$ cat config.mk
export PLATFORM = ihp-sg13g2
export DESIGN_NAME = seg_scan_display
export DESIGN_NICKNAME = d
export VERILOG_FILES = /design/src/rtl/seg_scan_display.sv
export SDC_FILE = /design/constraint.sdc
export NUM_CORES = 1
export LEC_CHECK = 0
export ABC_AREA = 1
export BUFFER_PORTS_ARGS = -buffer_cell sg13g2_buf_2
export CORE_ASPECT_RATIO = 1.1
export CORE_MARGIN = 25
export CORE_UTILIZATION = 60
export CTS_CLUSTER_SIZE = 5
export DETAILED_ROUTE_END_ITERATION = 8
export PLACE_DENSITY = 0.92
export SETUP_SLACK_MARGIN = 0.02
export SLEW_MARGIN = 0
export SYNTH_ARGS = -nofsm -noshare
export SYNTH_HDL_FRONTEND = slang
export SYNTH_SLANG_ARGS = --single-unit
$ cat constraint.sdc
create_clock -name i_clk -period 4.5 [get_ports i_clk]
set_clock_uncertainty 0.1 [all_clocks]
set_input_delay 0.675 -clock i_clk [delete_from_list [all_inputs] [get_ports i_clk]]
set_output_delay 0.675 -clock i_clk [all_outputs]
set_load 0.01 [all_outputs]
$ cat src/rtl/seg_scan_display.sv
// ---------------------------------------------------------------------------
// seg_scan_display
// Six-digit multiplexed 7-segment driver sitting on the read side of the
// timekeeping BCD digit bus. The six digits are snapshotted once per scan
// frame, then shown one slot per SCAN_DIV clocks. Each slot change shows one
// all-off (deghost) cycle before the next digit lights.
//
// Optional feature macro: BLINK_EN
//   defined   -> in time-adjust mode (i_mk == 2'b10) the field selected by
//                i_k1 (minutes = slots 2,3; hours = slots 4,5) blanks every
//                other BLINK_FRAMES-frame period.
//   undefined -> no blink logic; i_mk and i_k1 are ignored.
//
// Parameters
//   SCAN_DIV      clocks per digit slot (>= 2)
//   SEG_ACT_LOW   1: segment outputs active-low
//   DIG_ACT_LOW   1: digit enables active-low
//   BLINK_FRAMES  frames per blink half-period (BLINK_EN only)
//
// Ports
//   i_clk        system clock
//   i_rst_n      asynchronous active-low reset
//   i_mk [1:0]   mode, 2'b10 = time-adjust
//   i_k1 [1:0]   adjust select, bit 0: 0 = minutes, 1 = hours
//   i_a/i_b      second low/high BCD digit
//   i_c/i_d      minute low/high BCD digit
//   i_e/i_f      hour low/high BCD digit
//   o_seg [7:0]  {dp,g,f,e,d,c,b,a} segment drive
//   o_dig [5:0]  digit enable, bit i = slot i (slot 0 = i_a, rightmost)
// ---------------------------------------------------------------------------
module seg_scan_display #(
    parameter int SCAN_DIV     = 50000,
    parameter bit SEG_ACT_LOW  = 1'b1,
    parameter bit DIG_ACT_LOW  = 1'b1,
    parameter int BLINK_FRAMES = 256
) (
    input  logic       i_clk,
    input  logic       i_rst_n,
    input  logic [1:0] i_mk,
    input  logic [1:0] i_k1,
    input  logic [3:0] i_a,
    input  logic [3:0] i_b,
    input  logic [3:0] i_c,
    input  logic [3:0] i_d,
    input  logic [3:0] i_e,
    input  logic [3:0] i_f,
    output logic [7:0] o_seg,
    output logic [5:0] o_dig
);

    localparam int               DIV_W    = (SCAN_DIV > 1) ? $clog2(SCAN_DIV) : 1;
    localparam logic [DIV_W-1:0] DIV_LAST = DIV_W'(SCAN_DIV - 1);
    localparam logic [7:0]       SEG_MASK = {8{SEG_ACT_LOW}};
    localparam logic [5:0]       DIG_MASK = {6{DIG_ACT_LOW}};

    logic [DIV_W-1:0] r_div;
    logic [2:0]       r_idx;
    logic [5:0][3:0]  r_snap;
    logic             r_tick1;
    logic             r_load;
    logic [7:0]       r_seg;
    logic [5:0]       r_dig;

    logic             w_tick;
    logic             w_frame;
    logic             w_blank;
    logic [3:0]       w_digit;
    logic [6:0]       w_glyph;
    logic             w_dp;
    logic [7:0]       w_segRaw;

    assign w_tick  = (r_div == DIV_LAST);
    assign w_frame = w_tick && (r_idx == 3'd5);

    // Slot timing and the frame snapshot. The snapshot is taken on the same
    // edge that wraps the slot index back to 0, so a whole frame always shows
    // one consistent set of digits.
    always_ff @(posedge i_clk or negedge i_rst_n) begin
        if (!i_rst_n) begin
            r_div  <= '0;
            r_idx  <= '0;
            r_snap <= '0;
        end else if (w_tick) begin
            r_div <= '0;
            if (r_idx == 3'd5) begin
                r_idx  <= '0;
                r_snap <= {i_f, i_e, i_d, i_c, i_b, i_a};
            end else begin
                r_idx <= r_idx + 3'd1;
            end
        end else begin
            r_div <= r_div + DIV_W'(1);
        end
    end

    // Current slot's digit from the snapshot.
    always_comb begin
        w_digit = 4'd0;
        case (r_idx)
            3'd0:    w_digit = r_snap[0];
            3'd1:    w_digit = r_snap[1];
            3'd2:    w_digit = r_snap[2];
            3'd3:    w_digit = r_snap[3];
            3'd4:    w_digit = r_snap[4];
            3'd5:    w_digit = r_snap[5];
            default: w_digit = 4'd0;
        endcase
    end

    // BCD to active-high {g..a}; non-BCD codes show nothing.
    always_comb begin
        w_glyph = 7'h00;
        case (w_digit)
            4'd0:    w_glyph = 7'h3F;
            4'd1:    w_glyph = 7'h06;
            4'd2:    w_glyph = 7'h5B;
            4'd3:    w_glyph = 7'h4F;
            4'd4:    w_glyph = 7'h66;
            4'd5:    w_glyph = 7'h6D;
            4'd6:    w_glyph = 7'h7D;
            4'd7:    w_glyph = 7'h07;
            4'd8:    w_glyph = 7'h7F;
            4'd9:    w_glyph = 7'h6F;
            default: w_glyph = 7'h00;
        endcase
    end

    // Separators sit after the seconds pair and after the minutes pair.
    assign w_dp     = (r_idx == 3'd2) || (r_idx == 3'd4);
    assign w_segRaw = w_blank ? 8'h00 : {w_dp, w_glyph};

`ifdef BLINK_EN
    localparam int              FC_W    = (BLINK_FRAMES > 1) ? $clog2(BLINK_FRAMES) : 1;
    localparam logic [FC_W-1:0] FC_LAST = FC_W'(BLINK_FRAMES - 1);

    logic [FC_W-1:0] r_frameCnt;
    logic            r_phase;
    logic            w_unusedK1Hi;

    assign w_unusedK1Hi = i_k1[1];

    // Blink phase flips every BLINK_FRAMES frame boundaries.
    always_ff @(posedge i_clk or negedge i_rst_n) begin
        if (!i_rst_n) begin
            r_frameCnt <= '0;
            r_phase    <= 1'b0;
        end else if (w_frame) begin
            if (r_frameCnt == FC_LAST) begin
                r_frameCnt <= '0;
                r_phase    <= ~r_phase;
            end else begin
                r_frameCnt <= r_frameCnt + FC_W'(1);
            end
        end
    end

    // Mode is looked at when a slot is loaded, so a change shows from the
    // next slot on.
    always_comb begin
        w_blank = 1'b0;
        if ((i_mk == 2'b10) && r_phase) begin
            if (i_k1[0]) begin
                w_blank = (r_idx == 3'd4) || (r_idx == 3'd5);
            end else begin
                w_blank = (r_idx == 3'd2) || (r_idx == 3'd3);
            end
        end
    end
`else
    logic w_unusedCfg;

    assign w_unusedCfg = ^{i_mk, i_k1, BLINK_FRAMES[0]};
    assign w_blank     = 1'b0;
`endif

    // Output stage. Reset behaves as if a tick just happened, so slot 0
    // lights two cycles after release. The cycle after a tick blanks the
    // digit enables; the cycle after that loads the new digit and segments.
    always_ff @(posedge i_clk or negedge i_rst_n) begin
        if (!i_rst_n) begin
            r_tick1 <= 1'b1;
            r_load  <= 1'b0;
            r_dig   <= DIG_MASK;
            r_seg   <= SEG_MASK;
        end else begin
            r_tick1 <= w_tick;
            r_load  <= r_tick1;
            if (r_tick1) begin
                r_dig <= DIG_MASK;
            end else if (r_load) begin
                r_dig <= (6'd1 << r_idx) ^ DIG_MASK;
                r_seg <= w_segRaw ^ SEG_MASK;
            end
        end
    end

    assign o_seg = r_seg;
    assign o_dig = r_dig;

endmodule

# Yosys cells after proc, flatten, opt, wreduce, memory -nomap -nowiden
# Memories as Yosys holds them, arrays and structs flattened.
# Cells that the tools add are included.
[totals] reg_bits=59 rom_bits=112 in_bits=30 output_inout_bits=14 n_memories=1
[memory_table] memory="(name not given)" words=16 width=7 rd=1 rd_ports_with_merged_regs=0 wr=0 line="113" source="case (w_digit)"
[op_classes] n_addsub=2 n_eq_ne=6 shift=1 muxes=5 bitwise=3 reduce_logical=5
[ops] operator="case mux 4 bit (6 select lines)" n=1
[ops] operator="adder 16 x 1 -> 16 bit, second input constant" n=1
[ops] operator="equality test 16 bit, second input constant" n=1
[ops] operator="two-way mux 16 bit" n=1
[ops] operator="two-way mux 6 bit" n=2
[ops] operator="inverter 8 bit" n=1
[ops] operator="equality test 3 x 2 -> 1 bit, second input constant" n=2
[ops] operator="equality test 3 bit, second input constant" n=2
[ops] operator="inverter 6 bit" n=1
[ops] operator="left shift 1 x 3 -> 6 bit, first input constant" n=1
[ops] operator="AND reduction 2 bit" n=2
[ops] operator="adder 3 x 1 -> 3 bit, second input constant" n=1
[ops] operator="equality test 3 x 1 -> 1 bit, second input constant" n=1
[ops] operator="zero test 3 bit" n=1
[ops] operator="two-way mux 3 bit" n=1
[ops] operator="nonzero test 2 bit" n=1
[ops] operator="logical OR 1 bit" n=1
[ops] operator="inverter 1 bit" n=1

# Logic depth before layout (Yosys ltp)
# Gate-level depths: netlist of the first run.
[depth] depth_word=4 mapped_depth=13 depth_no_buf=13

# Worst setup path before layout of the first run
# OpenSTA, ideal clock, no wires.
[synth_timing] path_type="register to register" startpoint="reg r_div[0]" endpoint="reg r_div[15]" setup_ns=0.119 t_arrival_ns=1.299 required_ns=4.281 slack_ns=2.982 stages_incl_launch_ff=10 synth_period_minus_slack_ns=1.518 cell_sequence="dfrbpq_1 > nand2_2 > nor3_2 > nand4_1 > nor3_2 > nand4_1 > nor3_2 > nand2_2 > nand2_2 > nor2b_2"
[synth_between] elab_chain_len=2 word_cells_on_any_way=3
[synth_lines] item="start, declared" line="56" source="logic [DIV_W-1:0] r_div;"
[synth_lines] item="start signal, assigned" line="92" source="r_div <= r_div + DIV_W'(1);"
[synth_lines] item="adder 16 x 1 -> 16 bit or equality test 16 bit (tied branches)" line="92, 72"
[synth_lines] item="two-way mux 16 bit (*)" line="83" source="end else if (w_tick) begin"
# Mark *: on every way between the ends. The rest lies on a longest branch, timed or not.
# A chain may end at the register's enable or synchronous reset.

# Worst setup path in the final report of the first run
[layout_timing] startpoint="reg r_idx[0]" endpoint="reg r_snap[0] (netlist bit)"
[layout_between] elab_chain_len=2
[layout_lines] item="start, declared" line="57" source="logic [2:0] r_idx;"
[layout_lines] item="start signal, assigned" line="89" source="r_idx <= r_idx + 3'd1;"
[layout_lines] item="equality test 3 bit" line="85" source="if (r_idx == 3'd5) begin"
[layout_lines] item="AND reduction 2 bit (no source line)"
[layout_lines] item="end signal, assigned" line="87" source="r_snap <= {i_f, i_e, i_d, i_c, i_b, i_a};"
[layout_lines] item="end, declared" line="58" source="logic [5:0][3:0] r_snap;"
# No other way between the ends.

==> impl_metrics.yaml, run 1 <==
run_status:
  status: "finished with violations"
  violations: "fanout limit"
global_routing:
  grt_use_total_pct: 6.23
  grt_pass1_wl_um: 13400
  antenna_found_initial: 0
  grt_pass1_vias: 2038
  grt_overflow: 0
  grt_max_degree: 17
clock_network:
  worstSkewPairLatency_ns: 0.33
  cts_setup_buffers: 0
  root_buffer: "buf_4"
  path_clk_slew_ns: 0.03
  cts_made_buffers: 17
  clk_path_buf_depth: 2
  htreeDepth: 4
  clock_sinks: 59
  cts_resized: 0
  cts_hold_buffers: 0
  cts_tree: "done"
placed_design:
  dp.cells: 316
  gp_congestion: 0.508
  hpwlAfterDp_um: 6190
  io_buffers: 39
  dpl_cell_area_mm2: 0.00525
  pre_cts_ws_ns: 2.51
worst_hold_path:
  hold_depth: 1
  hold_class: "reg2reg"
  worstHoldStart: "r_tick1"
  min_delay_worst_endpoint: "r_load"
floorplanning:
  num_rows: 24
  initial_core_util_pct: 62.8
  nWellTaps: 0
  die_area_mm2: 0.0196
  fp.dieH_um: 144
  fp.dieW_um: 136
  io_pins: 44
  core-area_mm2: 0.00771
drt:
  routed_via_density: 5.97
  dr.pass1.iters: 4
  dr_wl_metal3_um: 3490
  wl_metal2_um: 4710
  drt-wirelength-per-cell_um: 25.0
  drc_errors: 0
  drt-total-wl_um: 8460
  ant_nets: 0
  vias: 2019
  wl_metal4_um: 259
  initialDrtViolationCount: 162
worst_setup_path:
  crit_path_end_kind: "flop"
  cp_max_fo: 8
  crit_chain: "inv_1, nor3_1, nand4_1, buf_1, buf_1, mux2_1"
  r2r_cells: 6
  cpMostUsedCell: "buf_1"
  required_ns: 4.60
  critPathSlowestCell: "nand4_1"
  regToRegStartpoint: "r_idx[0]"
  path_class: "reg2reg"
  cp.arrival_ns: 2.14
  ff2ff_setup_slack_ns: 2.46
  r2r-end: "r_snap[0]"
  cpPeakStageDelay_ns: 0.42
  crit_family: "simple AND/OR/NAND/NOR gates"
  cp-start-kind: "flop"
  worst-path-buf-inv: 3
logic_synthesis:
  synth_comb_area_leader: "simple AND/OR/NAND/NOR gates"
  synthMuxAreaShare_pct: 9.00
  yosysWarnings: 1
  synthSimpleGateAreaFrac_pct: 16.7
  syn_area_mm2: 0.00484
  syn_nets: 299
  synth_compound_area_share_pct: 6.34
  syn_inst: 269
  yosys_register_bits: 59
  synth.avg_cell_area_um2: 18.0
  synthDistinctLibCells: 24
  yosysSeqAreaShare_pct: 59.8
  synth_xor_area_share_pct: 2.10
sta:
  rsz0062_at_grt: "no"
  max_freq_ghz: 0.490
  report.final.slew_viol_count: 0
  drv_fanout: 1
  setup_viol: 0
  setup-tns-final_ns: 0
  worstMarginPinSlew_ns: 0.486
  fin_crit_ns: 2.04
  hold_viol_final: 0
  setup_ws_ns: 2.46
  slew_headroom_pct: 80.6
  fin_crit_sh_pct: 45.3
final_layout:
  num_antenna_cells: 0
  synthToLayoutAreaGrowth_pct: 17.1
  fillers: 294
  fin_area_mm2: 0.00567
  layout.cells.non_filler: 338
  drive_gt1_share_pct: 18.6
  nets: 365
flow_run:
  drv_cap: 0
pwr:
  powerDensity_mw_per_mm2: 206
  vdd_drop_max_mv: 1.92
  leakage_nw: 174
  total_power_mw: 1.17
placed cells by master, fill, tap and decap left out:
cell type,count
dfrbpq_1,59
inv_1,52
buf_2,39
nand2_1,38
o21ai_1,24
mux2_1,24
nor2_1,17
buf_8,16
buf_1,13
nor3_1,11
nand4_1,5
xnor2_1,5
a21oi_1,5
nand3_1,5
nor4_1,4
a22oi_1,4
nand2_2,3
nor3_2,3
nand2b_1,2
nor2b_1,2
xor2_1,2
nand3b_1,1
and2_1,1
nor2b_2,1
and4_1,1
buf_4,1
worst max-delay path by stage:
stage / startpoint / to / slack [ns] / depth (start not counted)
after global routing: r_idx[0] / r_snap[0] / 2.34 / 6
after global placement: r_idx[0] / r_snap[15] / 2.58 / 6
final: r_idx[0] / r_snap[0] / 2.46 / 6
after CTS: r_idx[0] / r_snap[0] / 2.48 / 6
after floorplan: r_div[0] / r_div[15] / 2.98 / 9
after detailed placement: r_idx[0] / r_snap[5] / 2.51 / 6
logic make-up after synthesis:
logic type	Yosys count
buf+inv	52
xor+xnor	7
mux	24
compound gates	33
simple gates	94
flops	59
state kept, by name, indices dropped and copies added (netlist names):
signal   flops
r_idx        3
o_dig        6
r_load       1
r_tick1      1
r_div       16
r_snap      24
o_seg        8
cells in the mapped netlist, drive strengths merged:
library cell  count  area, um^2
nand3b            1        12.7
nor2b             3        30.8
and4              1        14.5
mux2             24         435
buf               5        38.1
o21ai            24         218
a21oi             5        45.4
xor2              2        29.0
and2              1        9.07
nor4              4        43.5
inv              47         256
dfrbpq           59        2890
nand3             5        45.4
nand2b            2        18.1
nor2             17         123
xnor2             5        72.6
nand4             5        54.4
a22oi             4        43.4
nand2            41         308
nor3             14         149
power breakdown:
group / switching [mW] / total [mW] / internal, mW
sequential: 0.00518 / 0.716 / 0.710
clock: 0.148 / 0.418 / 0.270
combinational: 0.0187 / 0.0360 / 0.0173
total: 0.171 / 1.17 / 0.998
through the flow:
step           hold slack [ns]  utilization [%]
2_1_floorplan            0.134                -
3_3_place_gp             0.143             68.1
3_5_place_dp             0.146             68.1
4_1_cts                  0.156             73.5
5_1_grt                  0.170             73.5
6_report                 0.157             73.5
final cells by class:
type	count	area [um^2]	area share [%]
clock buffers	17	392	6.92
clock inverters	5	27.2	0.480
inverters	47	256	4.51
multi-input cells	158	1650	29.2
flip-flops and latches	59	2890	51.0
repair buffers	52	448	7.91
metal layers:
layer,track usage [%],up-vias,share of wire [%]
Metal4,0,0,3.1
Metal2,16.5,906,56
Metal3,9.10,53,41
Metal5,0,-,0
Metal1,-,1060,-
Note: power is estimated with default switching activity, not from simulation.
==> inputs of run 2 (changes only) <==
Settings changed: ABC_AREA 1 to 0, CORE_UTILIZATION 60 to 51, PLACE_DENSITY 0.92 to 0.84.
Clock period 4.5 ns to 1.75 ns, I/O delays scaled along.
==> impl_metrics.yaml, run 2 <==
final_layout:
  fillers: 435
  final_common_cell: "dfrbpq_1"
  num_antenna_cells: 0
  mostFrequentLayoutCells: "dfrbpq_1, buf_2, mux2_1"
  largest_reg_flops: 24
  regMostFlops: "r_snap"
  synthToLayoutAreaGrowth_pct: 16.7
  nets: 343
  multi_input_area_mm2: 0.00180
  regArea_mm2: 0.00289
  drive_gt1_share_pct: 19.9
floorplanning:
  die_area_mm2: 0.0221
  fp.dieW_um: 144
  initial_core_util_pct: 54.0
  nWellTaps: 0
  num_rows: 26
  fp.dieH_um: 153
  core-area_mm2: 0.00920
  io_pins: 44
logic_synthesis:
  syn_area_mm2: 0.00497
  yosysTopAreaCell: "dfrbpq_1"
  synth.avg_cell_area_um2: 20.6
  synthDistinctLibCells: 33
  synth_top_area_share_pct: 58.2
  yosysSeqAreaShare_pct: 58.2
  syn_nets: 271
  synth_most_common_cell: "dfrbpq_1"
  synth.area.top_cells: "dfrbpq_1, mux2_1, xnor2_1"
  dominantRegCellSynth: "dfrbpq_1"
  yosys_register_bits: 59
  syn_inst: 241
  yosysWarnings: 1
  synth_common_cells: "dfrbpq_1, mux2_1, inv_1, nand2_1, nor2_1"
run_status:
  violations: "fanout limit"
  status: "finished with violations"
worst_setup_path:
  path_class: "reg2reg"
  required_ns: 1.83
  cp.arrival_ns: 1.64
  cp-start-kind: "flop"
  ff2ff_setup_slack_ns: 0.18
  crit_path_end_kind: "flop"
  cp_max_fo: 8
drt:
  dr.pass1.iters: 4
  routed_via_density: 5.82
  ant_nets: 0
  drt-total-wl_um: 7780
  initialDrtViolationCount: 95
  vias: 1839
  drt-wirelength-per-cell_um: 24.6
  drc_errors: 0
sta:
  hold_viol_final: 0
  holdWs_ns: 0.0230
  fin_crit_ns: 1.57
  report.final.slew_viol_count: 0
  setup-tns-final_ns: 0
  fin_crit_sh_pct: 89.4
  drv_fanout: 1
  setup_viol: 0
  worstMarginPinSlew_ns: 0.273
  slew_headroom_pct: 89.1
  max_freq_ghz: 0.639
  rsz0062_at_grt: "no"
pwr:
  powerDensity_mw_per_mm2: 519
  leakage_nw: 255
  vdd_drop_max_mv: 8.49
placed_design:
  hpwlAfterDp_um: 5920
  gp_congestion: 0.477
  io_buffers: 39
clock_network:
  path_clk_slew_ns: 0.03
  cts_made_buffers: 17
  cts_setup_buffers: 0
  cts_tree: "done"
  clock_sinks: 59
  htreeDepth: 4
  root_buffer: "buf_4"
  worstSkewPairLatency_ns: 0.32
  clk_path_buf_depth: 2
global_routing:
  grt_pass1_wl_um: 12600
  grt_max_degree: 17
  grt_pass1_vias: 1968
  antenna_found_initial: 0
  grt_use_total_pct: 5.14
  grt_overflow: 0
worst_hold_path:
  hold_class: "in2async"
flow_run:
  drv_cap: 0
## run 2: area by class of cell
class	instances	area share (%)
Clock inverter	5	0.469
Sequential cell	59	49.9
Inverter	24	2.28
Clock buffer	17	6.76
Timing Repair Buffer	63	9.55
Multi-Input combinational cell	148	31.1
## run 2: power by group
part           internal, mW  switching, mW
registers              1.83         0.0131
clock network         0.695          0.368
logic                0.0528         0.0506
## run 2: routing by layer
layer	track usage, %	vias up	share of wire [%]	wire length, um
Metal2	13.0	785	54	4190
Metal5	0	-	0	0
Metal1	-	1019	-	-
Metal4	0.0617	0	2.9	228
Metal3	8.08	35	43	3360
## run 2: cells by family (layout without fill, tap and decap cells)
group	after synthesis	in the layout	synth area share, %
buf+inv	34	109	5.63
flops	59	59	58.2
simple gates	68	68	12.1
compound gates	30	30	6.21
xor+xnor	16	16	4.68
mux	34	34	13.2
## run 2: timing repair
item / 4_1_cts / 5_1_grt
hold buffers: 0 / 2
resized for setup: 0 / 1
setup endpoints to repair: 0 / 1
endpoints found under the hold margin: 0 / 2
## run 2: worst paths after layout
check,from,endpoint,cells after the start
setup / recovery,r_idx[0],o_seg[0],6
hold reg to reg,o_seg[3],o_seg[3],2
setup reg to reg,r_idx[0],o_seg[0],6
hold / removal,i_rst_n,r_div[6],1
max in group asynchronous,i_rst_n,r_snap[16],3
min in group i_clk,i_d[0],r_snap[12],2
## run 2: critical path: stages, from the launching register on
cell	delay, ns
dfrbpq_1	0.30
mux4_1	0.29
a22oi_1	0.19
nand2_1	0.19
nand2_1	0.11
nand4_1	0.16
o21ai_1	0.09
## run 2: per-stage QoR
stage | area, um^2 | total power [mW] | util (%) | setup slack (ns) | instances
floorplan | 4970 | 1.90 | - | 0.326 | 241
global placement | 5340 | 1.95 | 58.0 | 0.253 | 292
detailed placement | 5340 | 1.96 | 58.0 | 0.217 | 292
finish | 5800 | 3.01 | 63.0 | 0.185 | 316
global route | 5800 | 3.10 | 63.0 | 0.0811 | 316
CTS | 5760 | 3.03 | 62.6 | 0.128 | 314
